[config.mk]
export PLATFORM = asap7
export DESIGN_NAME = settle_scheduler
export DESIGN_NICKNAME = d
export VERILOG_FILES = /design/src/rtl/settle_scheduler.sv
export SDC_FILE = /design/constraint.sdc
export NUM_CORES = 1
export LEC_CHECK = 0
export BUFFER_PORTS_ARGS = -buffer_cell BUFx2_ASAP7_75t_R
export CORE_MARGIN = 1
export CORE_UTILIZATION = 25
export CORNER = BC
export CTS_BUF_LIST = BUFx2_ASAP7_75t_R BUFx4_ASAP7_75t_R BUFx8_ASAP7_75t_R
export DETAILED_ROUTE_END_ITERATION = 8
export SLEW_MARGIN = 15
export SYNTH_ARGS = -nofsm -noshare
export SYNTH_HDL_FRONTEND = slang
export SYNTH_SLANG_ARGS = --single-unit
[constraint.sdc]
# times in ps, capacitances in fF
create_clock -name eclk -period 190 [get_ports eclk]
set_input_delay 19 -clock eclk [delete_from_list [all_inputs] [get_ports eclk]]
set_output_delay 19 -clock eclk [all_outputs]
set_load 10 [all_outputs]
[src/rtl/settle_scheduler.sv]
// Half-cycle settle sequencer: toggles the emulated phi pad, then relaxes the
// node network until quiet or out of budget. `SETTLE_STATS_EN adds step statistics.
module settle_scheduler #(
   parameter int W        = 16,
   parameter int ITER_W   = 10,
   parameter int MAX_ITER = 1000,
   parameter int QUIET    = 4,
   parameter int THRESH   = 2
) (
   input  logic              eclk,
   input  logic              erst_n,
   input  logic              step_req,
   input  logic [W-1:0]      i_max,
   input  logic              iter_valid,
   output logic              iter_go,
   output logic              phi,
   output logic              busy,
   output logic              step_done,
   output logic              sample,
   output logic              timeout,
   output logic [ITER_W-1:0] iter_count
`ifdef SETTLE_STATS_EN
  ,output logic [ITER_W-1:0] iter_peak,
   output logic [31:0]       step_total
`endif
);

   localparam int QW = (QUIET < 2) ? 1 : $clog2(QUIET + 1);

   localparam logic [W-1:0]      THRESH_V = W'(THRESH);
   localparam logic [QW-1:0]     QUIET_V  = QW'(QUIET);
   localparam logic [ITER_W-1:0] MAX_V    = ITER_W'(MAX_ITER);

   typedef enum logic [2:0] {
      S_IDLE,
      S_TOGGLE,
      S_LAUNCH,
      S_WAIT,
      S_DONE
   } state_t;

   state_t            state;
   logic [ITER_W-1:0] iter_cnt;
   logic [QW-1:0]     quiet_cnt;
   logic [QW-1:0]     quiet_next;

   // Quiet run length after folding in the iteration that just completed.
   always_comb begin
      quiet_next = '0;
      if (i_max <= THRESH_V) begin
         if (quiet_cnt == QUIET_V) quiet_next = quiet_cnt;
         else                      quiet_next = quiet_cnt + QW'(1);
      end
   end

   always_ff @(posedge eclk or negedge erst_n) begin
      if (!erst_n) begin
         state      <= S_IDLE;
         iter_cnt   <= '0;
         quiet_cnt  <= '0;
         iter_go    <= 1'b0;
         phi        <= 1'b0;
         busy       <= 1'b0;
         step_done  <= 1'b0;
         sample     <= 1'b0;
         timeout    <= 1'b0;
         iter_count <= '0;
      end else begin
         iter_go   <= 1'b0;
         step_done <= 1'b0;
         sample    <= 1'b0;
         case (state)
            S_IDLE: begin
               if (step_req) begin
                  state     <= S_TOGGLE;
                  phi       <= ~phi;
                  iter_cnt  <= '0;
                  quiet_cnt <= '0;
                  busy      <= 1'b1;
               end
            end
            S_TOGGLE: begin
               state   <= S_LAUNCH;
               iter_go <= 1'b1;
            end
            S_LAUNCH: begin
               iter_cnt <= iter_cnt + ITER_W'(1);
               state    <= S_WAIT;
            end
            S_WAIT: begin
               if (iter_valid) begin
                  quiet_cnt <= quiet_next;
                  // Settling is tested first so it wins over budget exhaustion.
                  if (quiet_next == QUIET_V) begin
                     state     <= S_DONE;
                     step_done <= 1'b1;
                     sample    <= 1'b1;
                  end else if (iter_cnt == MAX_V) begin
                     state     <= S_DONE;
                     step_done <= 1'b1;
                     sample    <= 1'b1;
                     timeout   <= 1'b1;
                  end else begin
                     state   <= S_LAUNCH;
                     iter_go <= 1'b1;
                  end
               end
            end
            S_DONE: begin
               iter_count <= iter_cnt;
               state      <= S_IDLE;
               busy       <= 1'b0;
            end
            default: begin
               state <= S_IDLE;
               busy  <= 1'b0;
            end
         endcase
      end
   end

`ifdef SETTLE_STATS_EN
   always_ff @(posedge eclk or negedge erst_n) begin
      if (!erst_n) begin
         iter_peak  <= '0;
         step_total <= '0;
      end else if (state == S_DONE) begin
         if (iter_cnt > iter_peak) iter_peak <= iter_cnt;
         step_total <= step_total + 32'd1;
      end
   end
`endif

endmodule
==> After elaboration in Yosys (flattened, before gate mapping) <==
Index checks and enable logic that the tools add are counted.
{ "word_totals": {"ff_bits": 31, "input_bits": 20, "output_inout_bits": 16, "elab_cells": 56} }
{ "classes": {"n_addsub": 2, "n_lt_le_gt_ge": 1, "eq_ne": 9, "muxes": 22, "bitwise_logic": 3, "reduce_logical": 10} }
{ "op_table": {"columns": ["cell", "n"], "rows": [
  ["$mux W3", 8],
  ["$pmux W10 S2", 1],
  ["$le A16 B2 Y1 const B", 1],
  ["$pmux W3 S4", 1],
  ["$add A10 B1 Y10 const B", 1],
  ["$eq A10 B10 Y1 const B", 1],
  ["$mux W10", 1],
  ["$eq A3 B3 Y1 const B", 3],
  ["$mux W1", 8],
  ["$reduce_and A2 Y1", 4],
  ["$eq A3 B2 Y1 const B", 2],
  ["$pmux W3 S2", 1],
  ["$ne A2 B2 Y1 const B", 2],
  ["$pmux W1 S2", 2],
  ["$reduce_and A4 Y1", 1],
  ["$reduce_bool A2 Y1", 2],
  ["$add A3 B1 Y3 const B", 1],
  ["$eq A3 B1 Y1 const B", 1],
  ["$logic_not A3 Y1", 1],
  ["$not A1 Y1", 3],
  ["$reduce_and A3 Y1", 1],
  ["$reduce_or A3 Y1", 1]
]} }

==> Longest topological paths before layout <==
Gate-level depths: netlist of the first run.
{ "depth": {"ltp_word": 7, "mapped_depth": 5, "depth_no_buf": 4} }

==> Worst setup path before layout of the first run <==
No wires, ideal clock.
{ "synth_timing": {"path_kind": "flip-flop to flip-flop", "startpoint": "register iter_cnt[2]", "endpoint": "register iter_cnt[7]", "setup_time_ps": 5.3, "arrival_time_ps": 174.0, "required_time_ps": 184.7, "setup_slack_ps": 10.7, "path_stages_with_launch": 5, "path_buffers": 0, "synth_period_minus_slack_ps": 179.3, "path_cell_list": "DFFASRHQNx1 -> OR4x2 -> OR4x2 -> OA211x2 -> AO21x2"} }
{ "synth_via": {"elab_chain_cells": 2} }
{ "synth_rtl": {"columns": ["item", "line_no", "rtl"], "rows": [
  ["from (decl)", "43", "logic [ITER_W-1:0] iter_cnt;"],
  ["from (signal assigned)", "87", "iter_cnt <= iter_cnt + ITER_W'(1);"],
  ["$add A10 B1 Y10", "87", null],
  ["$pmux W10 S2", "72", "case (state)"]
]} }
No other way between the ends.
A chain may end at the register's enable or synchronous reset.

==> Worst setup path in the final report of the first run <==
{ "layout_timing": {"startpoint": "register iter_cnt[0]", "endpoint": "register iter_cnt[7]"} }
Same word-level chain as after synthesis.

==> metrics.txt, run 1 <==
Max-Cap Viols=0; worst min path class=in -> reg; Mapped Area=24.3 um2; leakage=14.6 nW; Seq/Total Area, Yosys=48.4%; outcome=completed; die height=11.9 um; H-tree levels=2; ys async rst share=100%; Critical Path Sink Type=flip-flop; Max clock buf depth=2; Max rail drop VDD=4.59 mV; multi-input logic area=10.5 um2; critical path's slowest cell=DFFASRHQNx1; Tmin final=187 ps; I/O pins=36; global-route wire length before repair=750 um; critical path data required time=224 ps; number of global-route vias before repair=1780; setup tns final=0 ps; Slew HR=69.3%; post-CTS resize count=0; die area=140 um2; final setup fails=0; Initial DRC Count=45; Syn Area/Cell=0.139 um2; Register Area=11.8 um2; GRT Resource Usage Total=4.20%; antenna cells=0; clock skew=3.46 ps; length in cells of the worst reg-to-reg path=4; RSZ-0062 raised after global routing=no; worst path cell trace=OR4x2 -> OR4x2 -> OA211x2 -> AO21x2; CTS tree=done; Most used DFF post-synth=DFFASRHQNx1; Post-Synthesis Cells=174; Power per Cell Area=17700 mW/mm2; Initial Utilization=25.5%; end point of the critical path=iter_cnt[7]$_DFFE_PN0P_; Tcrit/Tclk final=98.3%; Initial DRT Pass Iterations=3; Root Buffer=BUFx2; # fillers=458; global route overflow=0; TritonCTS buffer count=5; Final HPWL DP=371 um; vias=1807; Worst Path Arrival=221 ps; largest net degree at the start of global routing=32; vias per inst=5.61; die width=11.9 um; Synth Warn #=1; commonest cells after routing, fill and taps aside=BUFx2, INVx1, DFFASRHQNx1, TIEHIx1, OA21x2; WL final=462 um; Final GP Congestion=0.542; Worst-Margin Slew=98.4 ps; Crit Reg-Reg Endpoint=iter_cnt[7]$_DFFE_PN0P_; reg2reg setup slack=3 ps; number of distinct library cells after synthesis=29; worst-path fanout max=6; Slew Viols, Final=0; core footprint=95.0 um2; clock-pin slew on the worst setup and hold paths=21 ps; Fmax achieved=5360 MHz; CP dominant cell by count=OR4x2; Final Hold Vio Count=0; Clk Latency, worst-skew pair=37 ps; Startpoint Class=flip-flop; DRC=0; R2R Path Start=iter_cnt[0]$_DFFE_PN0P_; post-DR wirelength/cell=1.43 um; Antenna Nets Post-Route=0; FP Rows=36; Nets=269; Clock Sinks=31; area grow syn2layout=28.6%; kind of critical path=reg -> reg; number of synthesized register bits=31; Largest stage delay, worst path=57 ps; fraction of layout cells with a size suffix above 1=35.2%; Worst Setup SP=iter_cnt[0]$_DFFE_PN0P_; final core utilization=32.8%; most common cell after layout, fill and taps aside=BUFx2; Port Buffers=35
==> logic make-up (layout without fill, tap and decap cells) <==
kind of cell    Yosys count  in the layout  synth area share (%)
simple gates             55             55                  20.8
compound gates           45             45                  21.0
buf+inv                  40             86                  8.29
flops                    31             31                  48.4
xor+xnor                  2              2                  1.32
other cells               1             31                 0.180
==> sequential cells by signal, summed over array words and instances (netlist names) <==
name        count
iter_cnt       10
iter_count     10
quiet_cnt       3
state           3
busy            1
iter_go         1
phi             1
sample          1
timeout         1
==> cells in the mapped netlist, types with 2 or more instances <==
cell type	n	area share, %
AOI21x1	3	1.4
AND2x2	3	1.1
AND3x1	5	1.8
OR2x2	6	2.2
OA21x2	16	6.7
OR3x2	2	0.84
OR3x1	14	5.0
OA211x2	2	0.96
NAND2x1	8	2.9
OR4x1	7	2.9
AO32x1	5	2.4
BUFx2	4	1.2
INVx1	34	6.1
DFFASRHQNx1	31	48
NOR2x1	6	2.2
XNOR2x2	2	1.3
OAI21x1	3	1.4
AOI211x1	2	1.4
OR4x2	2	0.96
AO21x1	10	3.6
==> stage by stage <==
| step | setup WS [ps] | cells | power (mW) | hold slack [ps] | cell area, um2 |
|---|---|---|---|---|---|
| after floorplan | 10.7 | 204 | 0.362 | 2.10 | 25.6 |
| after global placement | 8.48 | 313 | 0.408 | 37.0 | 30.5 |
| after detailed placement | 6.54 | 313 | 0.409 | 37.3 | 30.5 |
| after CTS | 3.92 | 322 | 0.558 | 4.59 | 31.2 |
| after global routing | 0.310 | 322 | 0.575 | 3.45 | 31.2 |
| final | 3.32 | 322 | 0.554 | 5.57 | 31.2 |
==> critical path, delay by kind of cell (launching register included) <==
family             cells  cell delay (ps)
AOI/OAI and AO/OA      2               44
DFF                    1               57
and+or+nand+nor        2               83
==> how the worst min path moves through the flow <==
| stage | cells after the start | to | slack, ps | startpoint |
|---|---|---|---|---|
| 2_1_floorplan | 0 | busy$_DFFE_PN0P_ | 2 | erst_n |
| 3_3_place_gp | 1 | timeout$_DFFE_PN0P_ | 37 | timeout$_DFFE_PN0P_ |
| 3_5_place_dp | 1 | timeout$_DFFE_PN0P_ | 37 | timeout$_DFFE_PN0P_ |
| 4_1_cts | 3 | state[0]$_DFFE_PN0P_ | 5 | iter_valid |
| 5_1_grt | 3 | state[0]$_DFFE_PN0P_ | 3 | iter_valid |
| 6_report | 3 | state[0]$_DFFE_PN0P_ | 6 | iter_valid |
==> per-layer routing <==
| metal | vias up | track usage, % | wire length (um) |
|---|---|---|---|
| M7 | - | 0 | 0 |
| M6 | 0 | 0 | 0 |
| M5 | 0 | 1.51 | 33 |
| M4 | 35 | 1.89 | 34 |
| M3 | 87 | 8.87 | 227 |
| M2 | 980 | 8.24 | 167 |
| M1 | 705 | - | - |
==> repair_timing <==
item	CTS	global route
setup buffers	0	0
hold endpoints to repair	25	0
hold buffers	1	0
==> power by group <==
part / internal [mW] / switching, mW / total (mW) / leakage [nW]
clock: 0.0634 / 0.0870 / 0.150 / 0.451
sequential: 0.213 / 0.0210 / 0.234 / 3.44
combinational: 0.0724 / 0.0967 / 0.169 / 10.8
total: 0.349 / 0.205 / 0.554 / 14.6
==> final cells by class <==
type | instances | area share, %
Clock buffer | 6 | 1.73
Sequential cell | 31 | 37.7
Clock inverter | 2 | 0.421
Tie cell | 31 | 4.35
Timing Repair Buffer | 44 | 10.8
Multi-Input combinational cell | 102 | 33.5
Tap cell | 72 | 6.73
Inverter | 34 | 4.77
No activity file was read; power rests on OpenSTA's default activity.
==> run 2: changes to the inputs <==
- CELL_PAD_IN_SITES_DETAIL_PLACEMENT: default -> 0
- CELL_PAD_IN_SITES_GLOBAL_PLACEMENT: default -> 1
- PLACE_DENSITY_LB_ADDON: default -> 0.1
==> run 2 against run 1 <==
Via count rose by 0.33%. Clock power rose by 15%. Sequential power barely moved. First-iteration DRC count fell by 42%. Global-route usage rose by 0.37 points. Final area rose by 0.47%. Sequential cell count did not move. Count of clock-buffer cells in the layout rose by 2. Routed wire length rose by 7.4%. Critical path type unchanged.
==> metrics.txt, run 2 (synthesized netlist as in run 1, its figures left out) <==
post-DR wirelength/cell=1.54 um; Power per Cell Area=18500 mW/mm2; commonest cells after routing, fill and taps aside=BUFx2, INVx1, DFFASRHQNx1, TIEHIx1, OA21x2; Final HPWL DP=386 um; Slew HR=67.5%; Initial DRT Pass Iterations=4; largest net degree at the start of global routing=32; Max-Cap Viols=0; die height=11.9 um; GRT Resource Usage Total=4.57%; Crit Reg-Reg Endpoint=iter_cnt[7]$_DFFE_PN0P_; Initial DRC Count=26; I/O pins=36; die area=140 um2; Worst-Margin Slew=104 ps; WL final=496 um; final setup fails=0; Final Hold Vio Count=0; worst min path class=in -> reg; reg2reg setup slack=15 ps; setup bufs post-CTS=0; Worst Hold Depth=3; Nets=270; fraction of layout cells with a size suffix above 1=35.5%; Slew Viols, Final=0; Port Buffers=35; critical path data required time=224 ps; clock-pin slew on the worst setup and hold paths=23 ps; hold buffer count at cts=1; post-CTS resize count=0; vias=1813; antenna cells=0; area grow syn2layout=29.2%; length in cells of the worst reg-to-reg path=4; Antenna Nets Post-Route=0; H-tree levels=2; Root Buffer=BUFx2; RSZ-0062 raised after global routing=no; CTS tree=done; top flop regs=iter_cnt: 10 flops, iter_count: 10 flops; global-route wire length before repair=799 um; leakage=14.8 nW; Tmin final=175 ps; Worst Path Arrival=209 ps; vias per inst=5.61; Final GP Congestion=0.521; Clk Latency, worst-skew pair=37 ps; number of global-route vias before repair=1696; outcome=completed; Clock Sinks=31; final core utilization=33.0%; Startpoint Class=flip-flop; FP Rows=36; core footprint=95.0 um2; Initial Utilization=25.5%; Fmax achieved=5730 MHz; global route overflow=0; post-placement cell area=30.5 um2; post-route cell area=31.3 um2; DRC=0; Max clock buf depth=2; Critical Path Sink Type=flip-flop; clock skew=3.71 ps; WHS Endpoint=state[0]$_DFFE_PN0P_; Tcrit/Tclk final=91.9%; hold_sp=iter_valid; worst-path fanout max=7; die width=11.9 um; R2R Path Start=state[0]$_DFFE_PN0P_; most common cell after layout, fill and taps aside=BUFx2; TritonCTS buffer count=5; kind of critical path=reg -> reg; setup tns final=0 ps; Max rail drop VDD=4.53 mV
[run 2: worst max-delay path by stage]
stage	slack, ps	endpoint	from	cells after the start
final	15	iter_cnt[7]$_DFFE_PN0P_	state[0]$_DFFE_PN0P_	4
after detailed placement	19	iter_cnt[7]$_DFFE_PN0P_	iter_cnt[1]$_DFFE_PN0P_	4
after global placement	20	iter_cnt[7]$_DFFE_PN0P_	iter_cnt[1]$_DFFE_PN0P_	4
after floorplan	11	iter_cnt[7]$_DFFE_PN0P_	iter_cnt[2]$_DFFE_PN0P_	4
after CTS	16	iter_cnt[7]$_DFFE_PN0P_	iter_cnt[1]$_DFFE_PN0P_	4
after global routing	12	iter_cnt[7]$_DFFE_PN0P_	state[0]$_DFFE_PN0P_	4
[run 2: cell type report]
type / count / area [um2]
clock buffer: 8 / 0.787
tie: 31 / 1.36
inverter: 34 / 1.49
timing repair buffer: 45 / 3.41
multi-input combinational: 102 / 10.5
sequential: 31 / 11.8
tap: 72 / 2.10
fill: 482 / 63.7
[run 2: power by group]
part           leakage [nW]  switching, mW  internal [mW]  total [mW]
clock network         0.565         0.0834         0.0891       0.172
logic                  10.8         0.0992         0.0751       0.174
registers              3.44         0.0189          0.213       0.232
total                  14.8          0.201          0.377       0.579
[run 2: layer usage]
metal  global-route usage (%)  routed length [um]  up-vias
M6                          0                   0        0
M2                       10.6                 215      998
M1                          -                   -      707
M7                          0                   0        -
M5                       1.99                  35        0
M4                       1.63                  26       34
M3                       8.38                 219       74
[run 2: metrics by stage]
stage               worst slack [ps]  hold WS (ps)  total power, mW  cells
global route                    12.4          1.94            0.603    323
CTS                             16.5          2.32            0.587    323
detailed placement              19.2          38.5            0.413    314
finish                          15.4          3.41            0.579    323
floorplan                       10.7          2.10            0.362    204
global placement                20.1          39.0            0.414    314
[run 2: critical path, cell delays in order, from the launching register on]
cell and delay [ps]:
DFFASRHQNx1 61, NAND2x1 23, OR4x2 42, OA211x2 26, AO21x2 18
==> run 3: changes to the inputs <==
- RECOVER_POWER: default -> 100
- SLEW_MARGIN: 15 -> 20
==> run 3 against run 2 <==
Count of clock-buffer cells in the layout unchanged. Clock power about the same. Highest routed layer unchanged. Final cell count did not move.
==> metrics.txt, run 3 (synthesized netlist as in run 1, its figures left out) <==
die width=11.9 um; Antenna Nets Post-Route=0; GRT M4 Usage=1.63%; area grow syn2layout=28.9%; Startpoint Class=flip-flop; Largest stage delay, worst path=61 ps; post-DR wirelength/cell=1.54 um; Power per Cell Area=18500 mW/mm2; hold_sp=iter_valid; Max rail drop VDD=4.53 mV; critical path's slowest cell=DFFASRHQNx1; Max clock buf depth=2; top flop regs=iter_cnt: 10 flops, iter_count: 10 flops; Fmax achieved=5630 MHz; largest net degree at the start of global routing=32; Final Hold Vio Count=0; FP Rows=36; Initial DRT Pass Iterations=4; vias per inst=5.60; Root Buffer=BUFx2; Max-Cap Viols=0; Global Route M2 Usage=10.6%; final setup fails=0; Slew HR=67.6%; post-CTS resize count=0; die height=11.9 um; Slew Viols, Final=0; Worst-Margin Slew=104 ps; antenna cells=0; worst min path class=in -> reg; Port Buffers=35; setup tns final=0 ps; M3 Usage GRT=8.38%; Final HPWL DP=386 um; worst-path fanout max=7; TritonCTS buffer count=5; Critical Path Sink Type=flip-flop; die area=140 um2; clock-pin slew on the worst setup and hold paths=23 ps; commonest cells after routing, fill and taps aside=BUFx2, INVx1, DFFASRHQNx1, TIEHIx1, OA21x2; placed insts=314; GRT busiest layer=M2; global-route wire length before repair=799 um; Nets=270; Tmin final=177 ps; Setup WS pre-CTS=19.2 ps; core footprint=95.0 um2; CP top delay family=simple AND/OR/NAND/NOR gates; clock skew=3.87 ps; GRT Resource Usage Total=4.57%; Tcrit/Tclk final=93.4%; kind of critical path=reg -> reg; Clk Latency, worst-skew pair=37 ps; Initial DRC Count=29; CTS tree=done; worst path cell trace=NAND2x1 -> OR4x1 -> OA211x2 -> AO21x2; Initial Utilization=25.5%; H-tree levels=2; DRC=0; RSZ-0062 raised after global routing=no; min setup slack post-route=12.5 ps; I/O pins=36; setup bufs post-CTS=0; most common cell after layout, fill and taps aside=BUFx2; outcome=completed; vias=1808; R2R Path Start=state[0]$_DFFE_PN0P_; Final GP Congestion=0.521; Worst Path Arrival=211 ps; Clock Sinks=31; reg2reg setup slack=13 ps; Finished Layout Cells=323; Worst Setup SP=state[0]$_DFFE_PN0P_; number of global-route vias before repair=1696; leakage=14.6 nW; WL final=496 um; critical path data required time=224 ps; fraction of layout cells with a size suffix above 1=34.7%; global route overflow=0; WP buf/inv=0
==> run 3: tightest hold or removal path, cell delays in order <==
cell	delay (ps)
BUFx2	13
NOR2x1	7
OA21x2	16
==> run 3: through the flow <==
stage	utilization [%]	total power [mW]	area, um2	hold slack, ps
2_1_floorplan	-	0.362	25.6	2.10
3_3_place_gp	32.1	0.414	30.5	39.0
3_5_place_dp	32.1	0.413	30.5	38.5
4_1_cts	33.0	0.587	31.3	2.32
5_1_grt	32.9	0.603	31.3	1.94
6_report	32.9	0.579	31.3	3.39
==> run 3: worst paths after layout <==
path | endpoint | depth (start not counted)
setup / recovery | iter_cnt[7]$_DFFE_PN0P_ | 4
max in group asynchronous | quiet_cnt[1]$_DFFE_PN0P_ | 2
min in group asynchronous | iter_count[5]$_DFFE_PN0P_ | 2
hold / removal | state[0]$_DFFE_PN0P_ | 3
setup reg to reg | iter_cnt[7]$_DFFE_PN0P_ | 4
hold reg to reg | timeout$_DFFE_PN0P_ | 1
==> run 3: cell type report <==
| type | instances | area [um2] |
|---|---|---|
| multi-input combinational | 102 | 10.4 |
| clock buffer | 8 | 0.787 |
| fill | 485 | 63.7 |
| tie | 31 | 1.36 |
| timing repair buffer | 45 | 3.37 |
| inverter | 34 | 1.49 |
| sequential | 31 | 11.8 |
| tap | 72 | 2.10 |
==> run 3: power breakdown <==
part	leakage (nW)	switching (mW)	total (mW)	internal, mW
sequential	3.44	0.0188	0.232	0.213
combinational	10.6	0.0993	0.174	0.0751
clock	0.565	0.0836	0.173	0.0891
total	14.6	0.202	0.579	0.377
==> run 3: what timing repair did <==
item | in CTS | in global routing
setup endpoints to repair | 0 | 0
endpoints found under the hold margin | 18 | 0
hold buffers | 1 | 0
==> run 3: per-layer routing <==
metal	wire, um	up-vias
M1	-	707
M4	22	34
M2	218	1001
M6	0	0
M5	35	0
M3	220	66
M7	0	-
